--- config.mk ---
export PLATFORM = asap7
export DESIGN_NAME = mips_mc_control
export DESIGN_NICKNAME = d
export VERILOG_FILES = /design/src/rtl/mips_mc_control.sv
export SDC_FILE = /design/constraint.sdc
export NUM_CORES = 1
export LEC_CHECK = 0
export ABC_AREA = 1
export ABC_CLOCK_PERIOD_IN_PS = 265
export BUFFER_PORTS_ARGS = -buffer_cell BUFx4_ASAP7_75t_R
export CAP_MARGIN = 20
export CORE_MARGIN = 1.5
export CORE_UTILIZATION = 45
export CORNER = TC
export DETAILED_ROUTE_END_ITERATION = 8
export PLACE_DENSITY = 0.77
export SYNTH_ARGS = -nofsm -noshare
export SYNTH_HDL_FRONTEND = slang
export SYNTH_SLANG_ARGS = --single-unit
--- constraint.sdc ---
# times in ps, capacitances in fF
create_clock -name Clk -period 265 [get_ports Clk]
set_input_delay 53 -clock Clk [delete_from_list [all_inputs] [get_ports Clk]]
set_output_delay 53 -clock Clk [all_outputs]
set_load 1 [all_outputs]
--- src/rtl/mips_mc_control.sv ---
// mips_mc_control: multicycle MIPS main control FSM.
//
// Sequences FETCH/DECODE/EXEC/MEM/WB from the IR opcode and drives the datapath enables,
// the PC-select mux and the PC load enable. Moore outputs decode from the state register;
// only IllegalOp (Opcode) and PCEn (Zero) also depend on inputs in the current cycle.
//
// Optional feature: define MC_CTRL_BNE_EN to accept bne (000101). A flag latched in
// DECODE inverts the branch condition for the following BRANCH state.
//
// Ports:
//   Clk          in   system clock, rising edge
//   Reset        in   synchronous active-high reset
//   Opcode[5:0]  in   IR[31:26]
//   Zero         in   ALU zero flag
//   PCWrite      out  unconditional PC load
//   PCWriteCond  out  conditional (branch) PC load
//   PCEn         out  final PC load enable
//   PCSource     out  00 ALU, 01 ALUOut, 10 jump address
//   IorD         out  memory address select (0 PC, 1 ALUOut)
//   MemRead      out  memory read strobe
//   MemWrite     out  memory write strobe
//   IRWrite      out  IR load
//   MemtoReg     out  register write data select (0 ALUOut, 1 MDR)
//   RegDst       out  write register select (0 rt, 1 rd)
//   RegWrite     out  register file write strobe
//   ALUSrcA      out  ALU A select (0 PC, 1 regA)
//   ALUSrcB      out  ALU B select (00 regB, 01 4, 10 sext imm, 11 sext imm << 2)
//   ALUOp        out  00 add, 01 sub, 10 funct
//   IllegalOp    out  pulse in DECODE for an unsupported opcode
//   State        out  current state code

module mips_mc_control #(
    parameter int unsigned STATE_W = 4
) (
    input  logic               Clk,
    input  logic               Reset,
    input  logic [5:0]         Opcode,
    input  logic               Zero,
    output logic               PCWrite,
    output logic               PCWriteCond,
    output logic               PCEn,
    output logic [1:0]         PCSource,
    output logic               IorD,
    output logic               MemRead,
    output logic               MemWrite,
    output logic               IRWrite,
    output logic               MemtoReg,
    output logic               RegDst,
    output logic               RegWrite,
    output logic               ALUSrcA,
    output logic [1:0]         ALUSrcB,
    output logic [1:0]         ALUOp,
    output logic               IllegalOp,
    output logic [STATE_W-1:0] State
);

    typedef enum logic [3:0] {
        StReset  = 4'd0,
        StFetch  = 4'd1,
        StDecode = 4'd2,
        StMemAdr = 4'd3,
        StMemRd  = 4'd4,
        StMemWb  = 4'd5,
        StMemWr  = 4'd6,
        StRComp  = 4'd7,
        StRWb    = 4'd8,
        StBranch = 4'd9,
        StJump   = 4'd10,
        StAddiEx = 4'd11,
        StAddiWb = 4'd12
    } state_e;

    localparam logic [5:0] OpRType = 6'b000000;
    localparam logic [5:0] OpJ     = 6'b000010;
    localparam logic [5:0] OpBeq   = 6'b000100;
    localparam logic [5:0] OpBne   = 6'b000101;
    localparam logic [5:0] OpAddi  = 6'b001000;
    localparam logic [5:0] OpLw    = 6'b100011;
    localparam logic [5:0] OpSw    = 6'b101011;

    state_e state_q, state_d;
    logic   branch_taken;

    always_ff @(posedge Clk) begin
        if (Reset) begin
            state_q <= StReset;
        end else begin
            state_q <= state_d;
        end
    end

`ifdef MC_CTRL_BNE_EN
    logic bne_q, bne_d;

    always_ff @(posedge Clk) begin
        if (Reset) begin
            bne_q <= 1'b0;
        end else begin
            bne_q <= bne_d;
        end
    end

    always_comb begin
        bne_d = bne_q;
        if (state_q == StFetch) begin
            bne_d = 1'b0;
        end else if (state_q == StDecode) begin
            bne_d = (Opcode == OpBne);
        end
    end

    assign branch_taken = bne_q ? ~Zero : Zero;
`else
    assign branch_taken = Zero;
`endif

    always_comb begin
        state_d     = StReset;
        PCWrite     = 1'b0;
        PCWriteCond = 1'b0;
        PCSource    = 2'b00;
        IorD        = 1'b0;
        MemRead     = 1'b0;
        MemWrite    = 1'b0;
        IRWrite     = 1'b0;
        MemtoReg    = 1'b0;
        RegDst      = 1'b0;
        RegWrite    = 1'b0;
        ALUSrcA     = 1'b0;
        ALUSrcB     = 2'b00;
        ALUOp       = 2'b00;
        IllegalOp   = 1'b0;

        case (state_q)
            StReset: begin
                state_d = StFetch;
            end
            StFetch: begin
                MemRead = 1'b1;
                IRWrite = 1'b1;
                ALUSrcB = 2'b01;
                PCWrite = 1'b1;
                state_d = StDecode;
            end
            StDecode: begin
                // Speculatively compute the branch target into ALUOut.
                ALUSrcB = 2'b11;
                case (Opcode)
                    OpLw, OpSw: state_d = StMemAdr;
                    OpRType:    state_d = StRComp;
                    OpBeq:      state_d = StBranch;
                    OpJ:        state_d = StJump;
                    OpAddi:     state_d = StAddiEx;
`ifdef MC_CTRL_BNE_EN
                    OpBne:      state_d = StBranch;
`endif
                    default: begin
                        IllegalOp = 1'b1;
                        state_d   = StFetch;
                    end
                endcase
            end
            StMemAdr: begin
                ALUSrcA = 1'b1;
                ALUSrcB = 2'b10;
                state_d = (Opcode == OpSw) ? StMemWr : StMemRd;
            end
            StMemRd: begin
                MemRead = 1'b1;
                IorD    = 1'b1;
                state_d = StMemWb;
            end
            StMemWb: begin
                RegWrite = 1'b1;
                MemtoReg = 1'b1;
                state_d  = StFetch;
            end
            StMemWr: begin
                MemWrite = 1'b1;
                IorD     = 1'b1;
                state_d  = StFetch;
            end
            StRComp: begin
                ALUSrcA = 1'b1;
                ALUOp   = 2'b10;
                state_d = StRWb;
            end
            StRWb: begin
                RegWrite = 1'b1;
                RegDst   = 1'b1;
                state_d  = StFetch;
            end
            StBranch: begin
                ALUSrcA     = 1'b1;
                ALUOp       = 2'b01;
                PCWriteCond = 1'b1;
                PCSource    = 2'b01;
                state_d     = StFetch;
            end
            StJump: begin
                PCWrite  = 1'b1;
                PCSource = 2'b10;
                state_d  = StFetch;
            end
            StAddiEx: begin
                ALUSrcA = 1'b1;
                ALUSrcB = 2'b10;
                state_d = StAddiWb;
            end
            StAddiWb: begin
                RegWrite = 1'b1;
                state_d  = StFetch;
            end
            default: begin
                // Unreachable codes recover through RESET with all outputs low.
                state_d = StReset;
            end
        endcase

        PCEn = PCWrite | (PCWriteCond & branch_taken);
    end

    assign State = STATE_W'(state_q);

endmodule

--- asap7_excerpts/config.mk ---
# From asap7/config.mk (excerpt)
# The design's config.mk overrides what is set with ?=.
export DONT_USE_CELLS          = *x1p*_ASAP7* *xp*_ASAP7*
export DONT_USE_CELLS          += SDF* ICG*
export PLACE_DENSITY ?= 0.60
export MIN_ROUTING_LAYER       ?= M2
export MIN_CLK_ROUTING_LAYER   ?= M4
export MAX_ROUTING_LAYER       ?= M7
--- asap7_excerpts/tech.lef ---
# From asap7/lef/asap7_tech_1x_201209.lef (excerpt)
LAYER M2
  TYPE ROUTING ;
  DIRECTION HORIZONTAL ;
  WIDTH 0.018 ;
  PITCH 0.045 0.036 ;
END M2
LAYER M3
  TYPE ROUTING ;
  DIRECTION VERTICAL ;
  PITCH 0.036 ;
  WIDTH 0.018 ;
END M3
LAYER M4
  TYPE ROUTING ;
  DIRECTION HORIZONTAL ;
  PITCH 0.048 ;
  WIDTH 0.024 ;
END M4
LAYER M5
  TYPE ROUTING ;
  DIRECTION VERTICAL ;
  PITCH 0.048 ;
  WIDTH 0.024 ;
END M5
LAYER M6
  TYPE ROUTING ;
  DIRECTION HORIZONTAL ;
  PITCH 0.064 ;
  WIDTH 0.032 ;
END M6
LAYER M7
  TYPE ROUTING ;
  DIRECTION VERTICAL ;
  PITCH 0.064 ;
  WIDTH 0.032 ;
  TYPE ROUTING ;
  DIRECTION VERTICAL ;
END M7
# From asap7/lef/asap7sc7p5t_28_R_1x_220121a.lef (excerpt)
SITE asap7sc7p5t
  CLASS CORE ;
  SIZE 0.054 BY 0.270 ;
END asap7sc7p5t
--- asap7_excerpts/setRC.tcl ---
# From asap7/setRC.tcl (excerpt)
# Resistance in kohm and capacitance in fF, per um of wire. Final timing uses extracted values instead.
set_layer_rc -layer M2 -resistance 4.62311E-02 -capacitance 1.84542E-01
set_layer_rc -layer M3 -resistance 3.63251E-02 -capacitance 1.53955E-01
set_layer_rc -layer M4 -resistance 2.03083E-02 -capacitance 1.89434E-01
set_layer_rc -layer M5 -resistance 1.93005E-02 -capacitance 1.71593E-01
set_layer_rc -layer M6 -resistance 1.18619E-02 -capacitance 1.76146E-01
set_layer_rc -layer M7 -resistance 1.25311E-02 -capacitance 1.47030E-01
set_wire_rc -signal -resistance 3.23151E-02 -capacitance 1.73323E-01
set_wire_rc -clock -resistance 5.13971E-02 -capacitance 1.44549E-01
--- asap7_excerpts/cells.lib ---
/* Parts of the Liberty data used for synthesis and timing (excerpt, values as in the source). It
   holds, for a selection of cell families, the type with the most instances after synthesis (run
   1). Some cells of the worst setup path after synthesis (run 1) are included. Delay tables are
   given for some arcs of that path. Units and nominal conditions, the same in each file, are given
   once. Other cells, attributes and tables are omitted. */
/* asap7/lib/NLDM/asap7sc7p5t_INVBUF_RVT_TT_nldm_220122.lib.gz */
library (asap7sc7p5t_INVBUF_RVT_TT_nldm_211120) {
  delay_model : table_lookup;
  capacitive_load_unit (1,ff);
  leakage_power_unit : "1pW";
  time_unit : "1ps";
  voltage_unit : "1V";
  nom_temperature : 25;
  nom_voltage : 0.7;
  operating_conditions (PVT_0P7V_25C) {
    process : 1;
    temperature : 25;
    voltage : 0.7;
  }
  cell (INVx1_ASAP7_75t_R) {
    area : 0.04374;
    leakage_power () {
      value : 51.1588;
    }
    pin (Y) {
      direction : output;
      function : "!A";
    }
    pin (A) {
      direction : input;
      capacitance : 0.619928;
      rise_capacitance : 0.619928;
      fall_capacitance : 0.619647;
    }
  }
}
/* asap7/lib/NLDM/asap7sc7p5t_SEQ_RVT_TT_nldm_220123.lib */
library (asap7sc7p5t_SEQ_RVT_TT_nldm_220123) {
  lu_table_template (delay_template_7x7) {
    variable_1 : input_net_transition;
    variable_2 : total_output_net_capacitance;
  }
  cell (DFFHQNx1_ASAP7_75t_R) {
    area : 0.2916;
    pin (QN) {
      direction : output;
      function : "IQN";
      timing () {
        related_pin : "CLK";
        timing_sense : non_unate;
        timing_type : rising_edge;
        cell_rise (delay_template_7x7) {
          index_1 ("5, 10, 20, 40, 80, 160, 320");
          index_2 ("0.72, 1.44, 2.88, 5.76, 11.52, 23.04, 46.08");
          values ( \
            "46.8856, 51.7585, 59.6949, 73.0025, 96.6372, 142.289, 233.065", \
            "48.6113, 53.4897, 61.4278, 74.7336, 98.3684, 144.016, 234.801", \
            "51.8696, 56.7494, 64.6866, 77.9935, 101.628, 147.28, 238.056", \
            "57.2704, 62.1524, 70.0953, 83.3979, 107.046, 152.682, 243.462", \
            "64.7174, 69.5804, 77.5282, 90.8352, 114.478, 160.117, 250.894", \
            "74.8327, 79.7006, 87.6505, 100.964, 124.6, 170.263, 261.046", \
            "88.0252, 92.9301, 100.866, 114.184, 137.832, 183.475, 274.383" \
          );
        }
      }
    }
    pin (CLK) {
      direction : input;
      capacitance : 0.474736;
      rise_capacitance : 0.474467;
      fall_capacitance : 0.474736;
    }
    pin (D) {
      direction : input;
      capacitance : 0.558822;
      rise_capacitance : 0.558822;
      fall_capacitance : 0.555706;
    }
    ff (IQN,IQNN) {
      clocked_on : "CLK";
      next_state : "!D";
    }
  }
}
/* asap7/lib/NLDM/asap7sc7p5t_SIMPLE_RVT_TT_nldm_211120.lib.gz */
library (asap7sc7p5t_SIMPLE_RVT_TT_nldm_211120) {
  lu_table_template (delay_template_7x7_x1) {
    variable_1 : input_net_transition;
    variable_2 : total_output_net_capacitance;
  }
  cell (AND2x2_ASAP7_75t_R) {
    area : 0.08748;
    leakage_power () {
      value : 149.786;
    }
    pin (Y) {
      direction : output;
      function : "(A * B)";
      timing () {
        related_pin : "B";
        timing_sense : positive_unate;
        timing_type : combinational;
        cell_rise (delay_template_7x7_x1) {
          index_1 ("5, 10, 20, 40, 80, 160, 320");
          index_2 ("1.44, 2.88, 5.76, 11.52, 23.04, 46.08, 92.16");
          values ( \
            "19.3874, 22.9997, 29.2926, 41.028, 63.9819, 109.645, 200.823", \
            "21.042, 24.6474, 30.9179, 42.684, 65.5665, 111.298, 202.421", \
            "24.0901, 27.6689, 33.958, 45.7099, 68.6626, 114.338, 205.529", \
            "29.1856, 32.8519, 39.2134, 50.9233, 73.883, 119.549, 210.757", \
            "35.9253, 39.6315, 46.0417, 57.8838, 80.9535, 126.654, 217.862", \
            "44.7857, 48.6958, 55.1477, 66.9493, 90.0904, 136.087, 227.247", \
            "55.5272, 59.9823, 66.7524, 78.5316, 101.355, 147.208, 238.648" \
          );
        }
      }
    }
    pin (A) {
      direction : input;
      capacitance : 0.483326;
      rise_capacitance : 0.483326;
      fall_capacitance : 0.470103;
    }
    pin (B) {
      direction : input;
      capacitance : 0.526322;
      rise_capacitance : 0.526025;
      fall_capacitance : 0.526322;
    }
  }
  cell (AND2x4_ASAP7_75t_R) {
    area : 0.1458;
    pin (Y) {
      direction : output;
      function : "(A * B)";
      timing () {
        related_pin : "B";
        timing_sense : positive_unate;
        timing_type : combinational;
        cell_rise (delay_template_7x7_x1) {
          index_1 ("5, 10, 20, 40, 80, 160, 320");
          index_2 ("2.88, 5.76, 11.52, 23.04, 46.08, 92.16, 184.32");
          values ( \
            "18.6756, 22.2682, 28.5449, 40.2857, 63.2685, 109.031, 200.424", \
            "20.1789, 23.7591, 30.0405, 41.7883, 64.7817, 110.548, 201.936", \
            "23.3771, 26.9482, 33.2286, 44.9868, 67.9941, 113.772, 205.17", \
            "28.2726, 31.9331, 38.3142, 50.109, 73.11, 118.879, 210.289", \
            "34.775, 38.4717, 44.768, 56.6828, 79.77, 125.643, 216.998", \
            "43.2358, 47.1337, 53.5716, 65.3114, 88.4222, 134.665, 225.958", \
            "53.4335, 57.8262, 64.5998, 76.3532, 99.2799, 145.099, 236.736" \
          );
        }
      }
    }
    pin (A) {
      direction : input;
      capacitance : 1.02282;
      rise_capacitance : 1.02282;
      fall_capacitance : 1.00014;
    }
    pin (B) {
      direction : input;
      capacitance : 0.986417;
      rise_capacitance : 0.98545;
      fall_capacitance : 0.986417;
    }
  }
  cell (NOR2x1_ASAP7_75t_R) {
    area : 0.08748;
    leakage_power () {
      value : 82.0628;
    }
    pin (Y) {
      direction : output;
      function : "(!A * !B)";
    }
    pin (A) {
      direction : input;
      capacitance : 1.00136;
      rise_capacitance : 0.963743;
      fall_capacitance : 1.00136;
    }
    pin (B) {
      direction : input;
      capacitance : 1.01718;
      rise_capacitance : 1.01718;
      fall_capacitance : 1.01471;
    }
  }
}
## Use of the excerpt's cells after synthesis (run 1)

Instances and area:

| cell type | count | total area (sq um) |
|---|---|---|
| NOR2x1 | 11 | 0.962 |
| AND2x2 | 8 | 0.700 |
| INVx1 | 8 | 0.350 |
| DFFHQNx1 | 4 | 1.166 |
| AND2x4 | 3 | 0.437 |
| types not in the excerpt (16) | 45 | 4.724 |
| all cells | 79 | 8.340 |

## Worst setup path after synthesis (run 1), arc by arc

OpenSTA, ideal clock, no wires.

| start of the path | value |
|---|---|
| path kind | register to output |
| clock arrival at the launching flip-flop | 0.0 ps |

Arc by arc:

| cell type | timing arc | transitions | slew at the input (ps) | load (fF) | cell delay (ps) | arrival at the output (ps) |
|---|---|---|---|---|---|---|
| DFFHQNx1 | CLK to QN | rise to rise | 0.0 | 7.17 | 77.1 | 77.1 |
| AND2x4 | B to Y | rise to rise | 72.5 | 5.16 | 36.5 | 113.5 |
| AND2x4 | A to Y | rise to rise | 18.1 | 5.59 | 25.5 | 139.0 |
| AND3x1 | B to Y | rise to rise | 17.6 | 0.53 | 24.8 | 163.9 |
| AND2x2 | B to Y | rise to rise | 11.5 | 1.00 | 20.4 | 184.3 |

| at the end point | value |
|---|---|
| arrival | 184.3 ps |
| required time | 212.0 ps |
| setup slack | 27.7 ps |

==> impl_metrics.py, run 1 <==
metrics = {
    "yosys": {
        "synthDistinctLibCells": 21,
        "syn_area_sq_um": 8.34,
        "netlist_instances": 79,
        "synth_most_common_cell": "NOR2x1",
        "ys.flop_type": "DFFHQNx1",
        "synth_fp_nets": 88,
        "synth_area_leaders": "DFFHQNx1 (14%), NOR2x1 (12%), AND2x2 (8.4%)",
        "yosys-top-cells-count": "NOR2x1 (11), AND2x2 (8), INVx1 (8)",
        "synth_top_area_share_pct": 14.0,
        "synth_seq_cells": 4,
        "syn_avg_cell_area_sq_um": 0.106,
        "ys_async_sr_fraction_pct": 0,
        "synth.largest_area_cell": "DFFHQNx1",
        "ys_warn_count": 1,
        "ys_seq_area_share_pct": 14.0,
    },
    "drt": {
        "first_iter_violations": 4,
        "firstDrtPassIters": 2,
        "via_count": 828,
        "m2Wirelength_microns": 81,
        "wl_m4_microns": 24,
        "drt-wirelength-per-cell_microns": 1.38,
        "drc": 0,
        "routed_wl_microns": 218,
        "ant_nets": 0,
        "via_per_inst": 5.24,
        "wl_m3_microns": 103,
    },
    "worst_setup_path": {
        "reg2reg_to": "State[0]$_SDFF_PP0_",
        "r2r_start": "State[1]$_SDFF_PP0_",
        "r2r_cells": 5,
        "cp_max_fo": 4,
        "worstSetupPathType": "reg -> out",
        "rrSetupSlack_ps": 63,
        "crit_path_start_kind": "register",
        "required_ps": 212,
        "cp_slowest_stage_delay_ps": 69,
        "crit_arrival_ps": 229,
        "cpMaxStageDelayCell": "DFFHQNx2",
        "endpoint_kind": "output port",
        "path_cells": "INVx5, NOR2x2, NAND2x2, INVx4, BUFx6f, AO21x1, BUFx4f",
    },
    "die": {
        "fp.dieH_microns": 7.30,
        "dieWidth_microns": 7.30,
        "rows": 15,
        "die_area_sq_um": 53.3,
        "num_io_pins": 31,
        "core_sq_um": 17.3,
        "start_util_pct": 48.3,
    },
    "clock_tree": {
        "cts_inserted_buffers": 3,
        "cts_tree": "built",
        "clkTransAtPathRegs_ps": 10,
        "root_buffer": "BUFx2",
        "cts.sinks": 4,
        "cts_hold_buf": 0,
        "clock_latency_ps": 35,
        "clock_path_buffers": 2,
        "cts_max_level": 1,
    },
    "final_layout": {
        "drive_gt1_share_pct": 60.2,
        "largest_reg_flops": 4,
        "n_fill_cell": 88,
        "area_growth_pct": 72.4,
        "fin_nets": 139,
        "insertedDiodeCount": 0,
        "fin_area_sq_um": 14.4,
    },
    "worst_hold_path": {
        "hp-class": "in -> reg",
        "hold_path_depth": 3,
        "worstHoldStart": "Reset",
        "min_to": "State[2]$_SDFF_PP0_",
    },
    "timing": {
        "worst_pin_slew_ps": 55.6,
        "finalHoldViolations": 0,
        "clock_skew_ps": 1.50,
        "max_slew_margin_pct": 82.6,
        "rsz0062_at_grt": "yes",
        "fmax_mhz": 3550,
        "final-setup-viol-count": 7,
        "drv_slew": 0,
        "final.setup.worst_slack_ps": -16.8,
        "fin_crit_ps": 282,
        "period_share_pct": 106,
    },
    "global_routing": {
        "grt_first_pass_wirelength_microns": 356,
        "grt_max_degree": 7,
        "first_global_vias": 821,
        "grt_overflow_total": 0,
        "grt_use_total_pct": 5.23,
    },
    "power_and_ir_drop": {
        "p_leak_nw": 17.8,
        "peakVddDrop_mv": 2.45,
        "finalPower_w": 0.0000992,
        "p_per_area_mw_per_mm2": 6900,
    },
    "run_status": {
        "status": "finished, violations left",
        "violations": "negative setup slack",
    },
    "placement": {
        "gp_congestion": 0.492,
        "placed_cell_area_sq_um": 12.6,
        "dp_hpwl_microns": 173,
        "io_buffers": 30,
    },
    "flow_run": {
        "maxCapViolations": 0,
    },
}
-- layer usage --
layer | global-route usage (%) | part of all wire [%]
M2 | 10.5 | 37
M3 | 11.0 | 47
M4 | 2.11 | 11
M5 | 1.65 | 3.7
M6 | 0 | 0
M7 | 0 | 0
-- worst max-delay path, delay by kind of cell (launching register included) --
family,cells,cell delay (ps)
DFF,1,69
and+or+nand+nor,2,37
buffers and inverters,4,63
AOI/OAI and AO/OA,1,24
-- what timing repair did --
action	in CTS	in global routing
pin swaps	6	5
hold endpoints to repair	0	0
setup buffers	7	6
endpoints found under the setup margin	8	10
resized for setup	8	2
cloned	0	0
-- worst max path at each step --
stage | start | end | slack (ps)
6_report | State[1]$_SDFF_PP0_ | MemRead | -17
5_1_grt | State[0]$_SDFF_PP0_ | PCEn | -24
4_1_cts | State[0]$_SDFF_PP0_ | PCEn | -16
3_5_place_dp | Opcode[5] | IllegalOp | 8
3_3_place_gp | Opcode[5] | IllegalOp | 7
2_1_floorplan | State[3]$_SDFF_PP0_ | IllegalOp | 28
-- placed cells by master, fill, tap and decap left out, types with 2 or more instances in the layout --
cell / n
BUFx4: 24
AND2x4: 3
NAND3x1: 4
INVx3: 4
DFFHQNx1: 3
NAND2x1: 7
BUFx6f: 6
AND2x2: 8
BUFx4f: 4
BUFx3: 14
INVx1: 8
OAI21x1: 2
AND3x1: 2
AOI21x1: 6
AO21x1: 7
BUFx2: 3
NOR2x1: 10
NOR2x2: 5
-- stage by stage --
| step | cells | worst slack [ps] | setup TNS (ps) | hold slack [ps] | utilization [%] |
|---|---|---|---|---|---|
| after floorplan | 79 | 27.7 | 0 | 74.5 | - |
| after global placement | 142 | 6.86 | 0 | 98.9 | 73.1 |
| after detailed placement | 142 | 7.70 | 0 | 99.7 | 73.1 |
| after CTS | 152 | -16.0 | -36.3 | 62.0 | 79.7 |
| after global routing | 158 | -23.8 | -127 | 66.8 | 83.2 |
| final | 158 | -16.8 | -68.2 | 63.2 | 83.2 |
-- area by class of cell --
| cell class | count | area (sq um) | area share (%) |
|---|---|---|---|
| Inverter | 14 | 0.831 | 5.78 |
| Sequential cell | 4 | 1.18 | 8.21 |
| Multi-Input combinational cell | 59 | 6.25 | 43.5 |
| Clock buffer | 3 | 0.219 | 1.52 |
| Timing Repair Buffer | 48 | 5.02 | 34.9 |
| Tap cell | 30 | 0.875 | 6.09 |
-- cells by family after synthesis --
family                 Yosys count  synth area share, %
AOI/OAI and AO/OA               17                 21.0
buffers and inverters           16                 11.7
DFF                              4                 14.0
and+or+nand+nor                 42                 53.3
-- power breakdown --
group	internal (W)	leakage (nW)	switching, W	total [W]
clock	0.0000114	0.205	0.00000729	0.0000187
combinational	0.0000325	16.6	0.0000254	0.0000579
sequential	0.0000203	0.945	0.00000239	0.0000227
Power figures use the tool's default switching activity.
==> run 2: changes to the inputs <==
Settings changed: ABC_CLOCK_PERIOD_IN_PS 265 to 366, CORE_UTILIZATION 45 to 25, PLACE_DENSITY 0.77 to unset.
Clock period 265 ps to 366 ps, I/O delays scaled along.
==> run 2 against run 1 <==
Effect of this change: the flow now finishes without violations; design area fell by 12%; first-iteration DRC count fell by 75%; utilization fell by 42 points; sequential power fell by 27%; critical endpoint is now IllegalOp; largest power group unchanged.
==> impl_metrics.py, run 2 (synthesis results as in run 1) <==
metrics = {
    "run_status": {
        "status": "completed",
    },
    "worst_setup_path": {
        "crit_end": "IllegalOp",
        "rrSetupSlack_ps": 169,
        "cpMostUsedCell": "AND2x4",
        "crit_arrival_ps": 253,
        "cp_max_fo": 6,
        "r2r_start": "State[3]$_SDFF_PP0_",
        "path_cells": "AND2x4, AND2x4, AND3x1, AND2x2, BUFx4",
        "r2r_cells": 3,
        "worstSetupPathType": "reg -> out",
        "crit_path_start": "State[3]$_SDFF_PP0_",
        "crit_path_start_kind": "register",
        "cpMaxStageDelayCell": "DFFHQNx1",
        "cp_slowest_stage_delay_ps": 83,
        "endpoint_kind": "output port",
        "required_ps": 293,
        "reg2reg_to": "State[1]$_SDFF_PP0_",
    },
    "timing": {
        "rsz0062_at_grt": "no",
        "max_slew_margin_pct": 74.4,
        "final.setup.tns_ps": 0,
        "clock_skew_ps": 1.32,
        "fin_crit_ps": 326,
        "drv_slew": 0,
        "final-setup-viol-count": 0,
        "period_share_pct": 89.1,
        "fmax_mhz": 3070,
        "finalHoldViolations": 0,
        "worst_pin_slew_ps": 81.8,
    },
    "power_and_ir_drop": {
        "finalPower_w": 0.0000633,
        "p_leak_nw": 13.4,
        "p_per_area_mw_per_mm2": 5000,
        "peakVddDrop_mv": 2.01,
    },
    "global_routing": {
        "grt_first_pass_wirelength_microns": 318,
        "grt_use_total_pct": 3.23,
        "grt_overflow_total": 0,
        "grt_max_degree": 7,
        "first_global_vias": 689,
    },
    "final_layout": {
        "drive_gt1_share_pct": 51.8,
        "fin_area_sq_um": 12.6,
        "largest_reg_flops": 4,
        "final_cells": 150,
        "final_common_cell": "BUFx4",
        "fin_nets": 121,
        "area_growth_pct": 51.6,
        "final_cell_mix": "BUFx4 (30), NOR2x1 (11), AND2x2 (8), INVx1 (8)",
        "insertedDiodeCount": 0,
    },
    "clock_tree": {
        "clkTransAtPathRegs_ps": 10,
        "clock_path_buffers": 2,
        "cts_inserted_buffers": 3,
        "cts_setup_buffers": 0,
        "cts_hold_buf": 0,
        "cts_max_level": 1,
        "root_buffer": "BUFx2",
        "cts_resized": 0,
        "cts.sinks": 4,
        "clock_latency_ps": 34,
        "cts_tree": "built",
    },
    "drt": {
        "top_layer_used": "M5",
        "via_count": 678,
        "routed_wl_microns": 194,
        "drc": 0,
        "m2Wirelength_microns": 95,
        "wl_m4_microns": 19,
        "wl_m3_microns": 74,
        "via_per_inst": 4.52,
        "drt-wirelength-per-cell_microns": 1.29,
        "first_iter_violations": 1,
        "firstDrtPassIters": 2,
        "ant_nets": 0,
    },
    "die": {
        "rows": 20,
        "core_sq_um": 30.9,
        "dieWidth_microns": 8.78,
        "fp.dieH_microns": 8.78,
        "num_io_pins": 31,
        "die_area_sq_um": 77.0,
        "start_util_pct": 27.0,
    },
    "flow_run": {
        "maxCapViolations": 0,
    },
    "placement": {
        "gp_congestion": 0.488,
        "io_buffers": 30,
        "placed_cell_area_sq_um": 12.4,
        "dp_hpwl_microns": 181,
        "dp_cells": 147,
    },
    "worst_hold_path": {
        "hp-class": "in -> reg",
    },
}
run 2: changes by cell type in the layout (fill, tap and decap cells not counted), moves of 4 or more:
cell    previous run  this run
BUFx4             24        30
BUFx3             14         0
BUFx4f             4         0
BUFx6f             6         0
run 2: layout make-up:
class                      instances  area, sq um
fill                             166         18.3
multi-input combinational         59         6.20
timing repair buffer              30         3.06
sequential                         4         1.17
tap                               40         1.17
inverter                          14        0.831
clock buffer                       3        0.219
run 2: stage by stage:
| stage | hold slack, ps | util, % | setup slack (ps) |
|---|---|---|---|
| after floorplan | 94.7 | - | 109 |
| after global placement | 108 | 40.2 | 64.2 |
| after detailed placement | 109 | 40.2 | 62.5 |
| after CTS | 84.1 | 40.9 | 36.9 |
| after global routing | 85.1 | 40.9 | 31.5 |
| final | 82.9 | 40.9 | 39.8 |
run 2: critical path: cells and delay by family, from the launching register on:
kind                   cells  cell delay, ps
AND/OR/NAND/NOR            4             111
flip-flops                 1              83
buffers and inverters      1              23
run 2: worst min path at each step:
stage	cells after the start	to	slack, ps	from
3_5_place_dp	3	State[2]$_SDFF_PP0_	109	State[2]$_SDFF_PP0_
2_1_floorplan	2	State[1]$_SDFF_PP0_	95	Reset
5_1_grt	3	State[0]$_SDFF_PP0_	85	Reset
6_report	3	State[3]$_SDFF_PP0_	83	Reset
4_1_cts	3	State[3]$_SDFF_PP0_	84	Reset
3_3_place_gp	3	State[3]$_SDFF_PP0_	108	State[2]$_SDFF_PP0_
run 2: metal layers:
metal | global-route usage [%] | vias up
M7 | 0 | -
M5 | 0.875 | 0
M1 | - | 309
M6 | 0 | 0
M4 | 1.91 | 6
M2 | 7.64 | 329
M3 | 5.46 | 34
run 2: report_power, final:
part	switching [W]	total (W)	internal (W)	leakage [nW]
clock network	0.00000511	0.0000134	0.00000824	0.205
logic	0.0000159	0.0000333	0.0000174	12.3
registers	0.00000198	0.0000166	0.0000146	0.892
==> run 3: changes to the inputs <==
Settings changed: CORE_ASPECT_RATIO set to 0.5.
==> run 3 against run 2 <==
Effect of this change: final cell count decreased by 8.0%; setup slack better by 0.78 ps; die area rose by 2.7%; worst hold slack gained 0.91 ps; non-clock buffer count unchanged; sequential share of layout area up 0.26 points; register-to-register slack got worse by 2 ps; clock power hardly changed; wire length decreased by 2.6%; largest cell class unchanged; largest power group unchanged; highest routed layer unchanged.
==> impl_metrics.py, run 3 (synthesis results as in run 1) <==
metrics = {
    "timing": {
        "drv_slew": 0,
        "final.setup.tns_ps": 0,
        "fin_crit_ps": 325,
        "final-setup-viol-count": 0,
        "fmax_mhz": 3070,
        "rsz0062_at_grt": "no",
        "holdWs_ps": 83.8,
        "worst_pin_slew_ps": 82.2,
        "max_slew_margin_pct": 74.3,
        "finalHoldViolations": 0,
        "period_share_pct": 88.9,
        "clock_skew_ps": 1.29,
    },
    "global_routing": {
        "grt_first_pass_wirelength_microns": 303,
        "grt_max_degree": 7,
        "grt_overflow_total": 0,
        "first_global_vias": 712,
        "grt_use_total_pct": 3.01,
    },
    "die": {
        "start_util_pct": 27.1,
        "die_area_sq_um": 79.1,
        "core_sq_um": 30.8,
        "fp.dieH_microns": 7.08,
        "dieWidth_microns": 11.2,
        "num_io_pins": 31,
        "rows": 14,
    },
    "worst_hold_path": {
        "hp-class": "in -> reg",
    },
    "final_layout": {
        "final_cell_mix": "BUFx4 (30), NOR2x1 (11), AND2x2 (8), INVx1 (8)",
        "fin_nets": 121,
        "final_common_cell": "BUFx4",
        "n_fill_cell": 177,
        "largest_reg_flops": 4,
        "insertedDiodeCount": 0,
        "final_cells": 138,
        "area_growth_pct": 47.4,
        "drive_gt1_share_pct": 51.8,
    },
    "worst_setup_path": {
        "endpoint_kind": "output port",
        "required_ps": 293,
        "crit_path_start_kind": "register",
        "worstSetupPathType": "reg -> out",
        "cp_max_fo": 6,
        "crit_arrival_ps": 252,
    },
    "drt": {
        "wl_m3_microns": 74,
        "first_iter_violations": 3,
        "m2Wirelength_microns": 85,
        "routed_wl_microns": 189,
        "ant_nets": 0,
        "wl_m4_microns": 16,
        "via_per_inst": 5.00,
        "via_count": 690,
        "firstDrtPassIters": 2,
        "drt-wirelength-per-cell_microns": 1.37,
        "drc": 0,
    },
    "power_and_ir_drop": {
        "p_leak_nw": 13.4,
        "peakVddDrop_mv": 1.15,
        "p_per_area_mw_per_mm2": 5120,
    },
    "placement": {
        "gp_congestion": 0.463,
        "dp_hpwl_microns": 176,
        "dp_cells": 135,
        "io_buffers": 30,
    },
    "clock_tree": {
        "cts_max_level": 1,
        "clock_latency_ps": 34,
        "clock_path_buffers": 2,
        "cts_tree": "built",
        "cts_hold_buf": 0,
        "cts_inserted_buffers": 3,
        "clkTransAtPathRegs_ps": 10,
        "cts.sinks": 4,
        "cts_resized": 0,
        "root_buffer": "BUFx2",
        "cts_setup_buffers": 0,
    },
    "run_status": {
        "status": "completed",
    },
    "flow_run": {
        "maxCapViolations": 0,
    },
}
==> run 3: cell counts in the layout (fill, tap and decap cells not counted) <==
No cell type changed its count.
==> run 3: through the flow <==
step | total power [W] | util [%] | instance area (sq um) | setup WS (ps)
floorplan | 0.0000372 | - | 8.34 | 109
global placement | 0.0000507 | 39.2 | 12.1 | 64.7
detailed placement | 0.0000508 | 39.2 | 12.1 | 63.1
CTS | 0.0000639 | 39.9 | 12.3 | 38.9
global route | 0.0000662 | 39.9 | 12.3 | 30.1
finish | 0.0000630 | 39.9 | 12.3 | 40.5
==> run 3: worst paths after layout <==
kind | startpoint | end | slack [ps] | cells after the start
setup reg to reg | State[3]$_SDFF_PP0_ | State[1]$_SDFF_PP0_ | 167 | 3
hold / removal | Reset | State[3]$_SDFF_PP0_ | 84 | 3
setup / recovery | State[3]$_SDFF_PP0_ | IllegalOp | 41 | 5
hold reg to reg | State[2]$_SDFF_PP0_ | State[2]$_SDFF_PP0_ | 107 | 3
==> run 3: cell type report <==
type	count	area (sq um)	share of cell area (%)
Multi-Input combinational cell	59	6.20	50.4
Timing Repair Buffer	30	3.06	24.9
Sequential cell	4	1.17	9.49
Inverter	14	0.831	6.76
Tap cell	28	0.816	6.64
Clock buffer	3	0.219	1.78
==> run 3: worst max-delay path: stages, from the launching register on <==
cell and delay, ps:
DFFHQNx1 83, AND2x4 38, AND2x4 26, AND3x1 26, AND2x2 20, BUFx4 22
==> run 3: routing by layer <==
layer | part of all wire (%) | track usage [%] | up-vias
M1 | - | - | 309
M2 | 45 | 6.82 | 330
M3 | 39 | 5.37 | 34
M4 | 8.5 | 0.866 | 17
M5 | 6.3 | 1.73 | 0
M6 | 0 | 0 | 0
M7 | 0 | 0 | -
==> run 3: where the power goes <==
part	switching [W]	internal (W)
combinational	0.0000159	0.0000174
clock	0.00000489	0.00000822
sequential	0.00000198	0.0000146
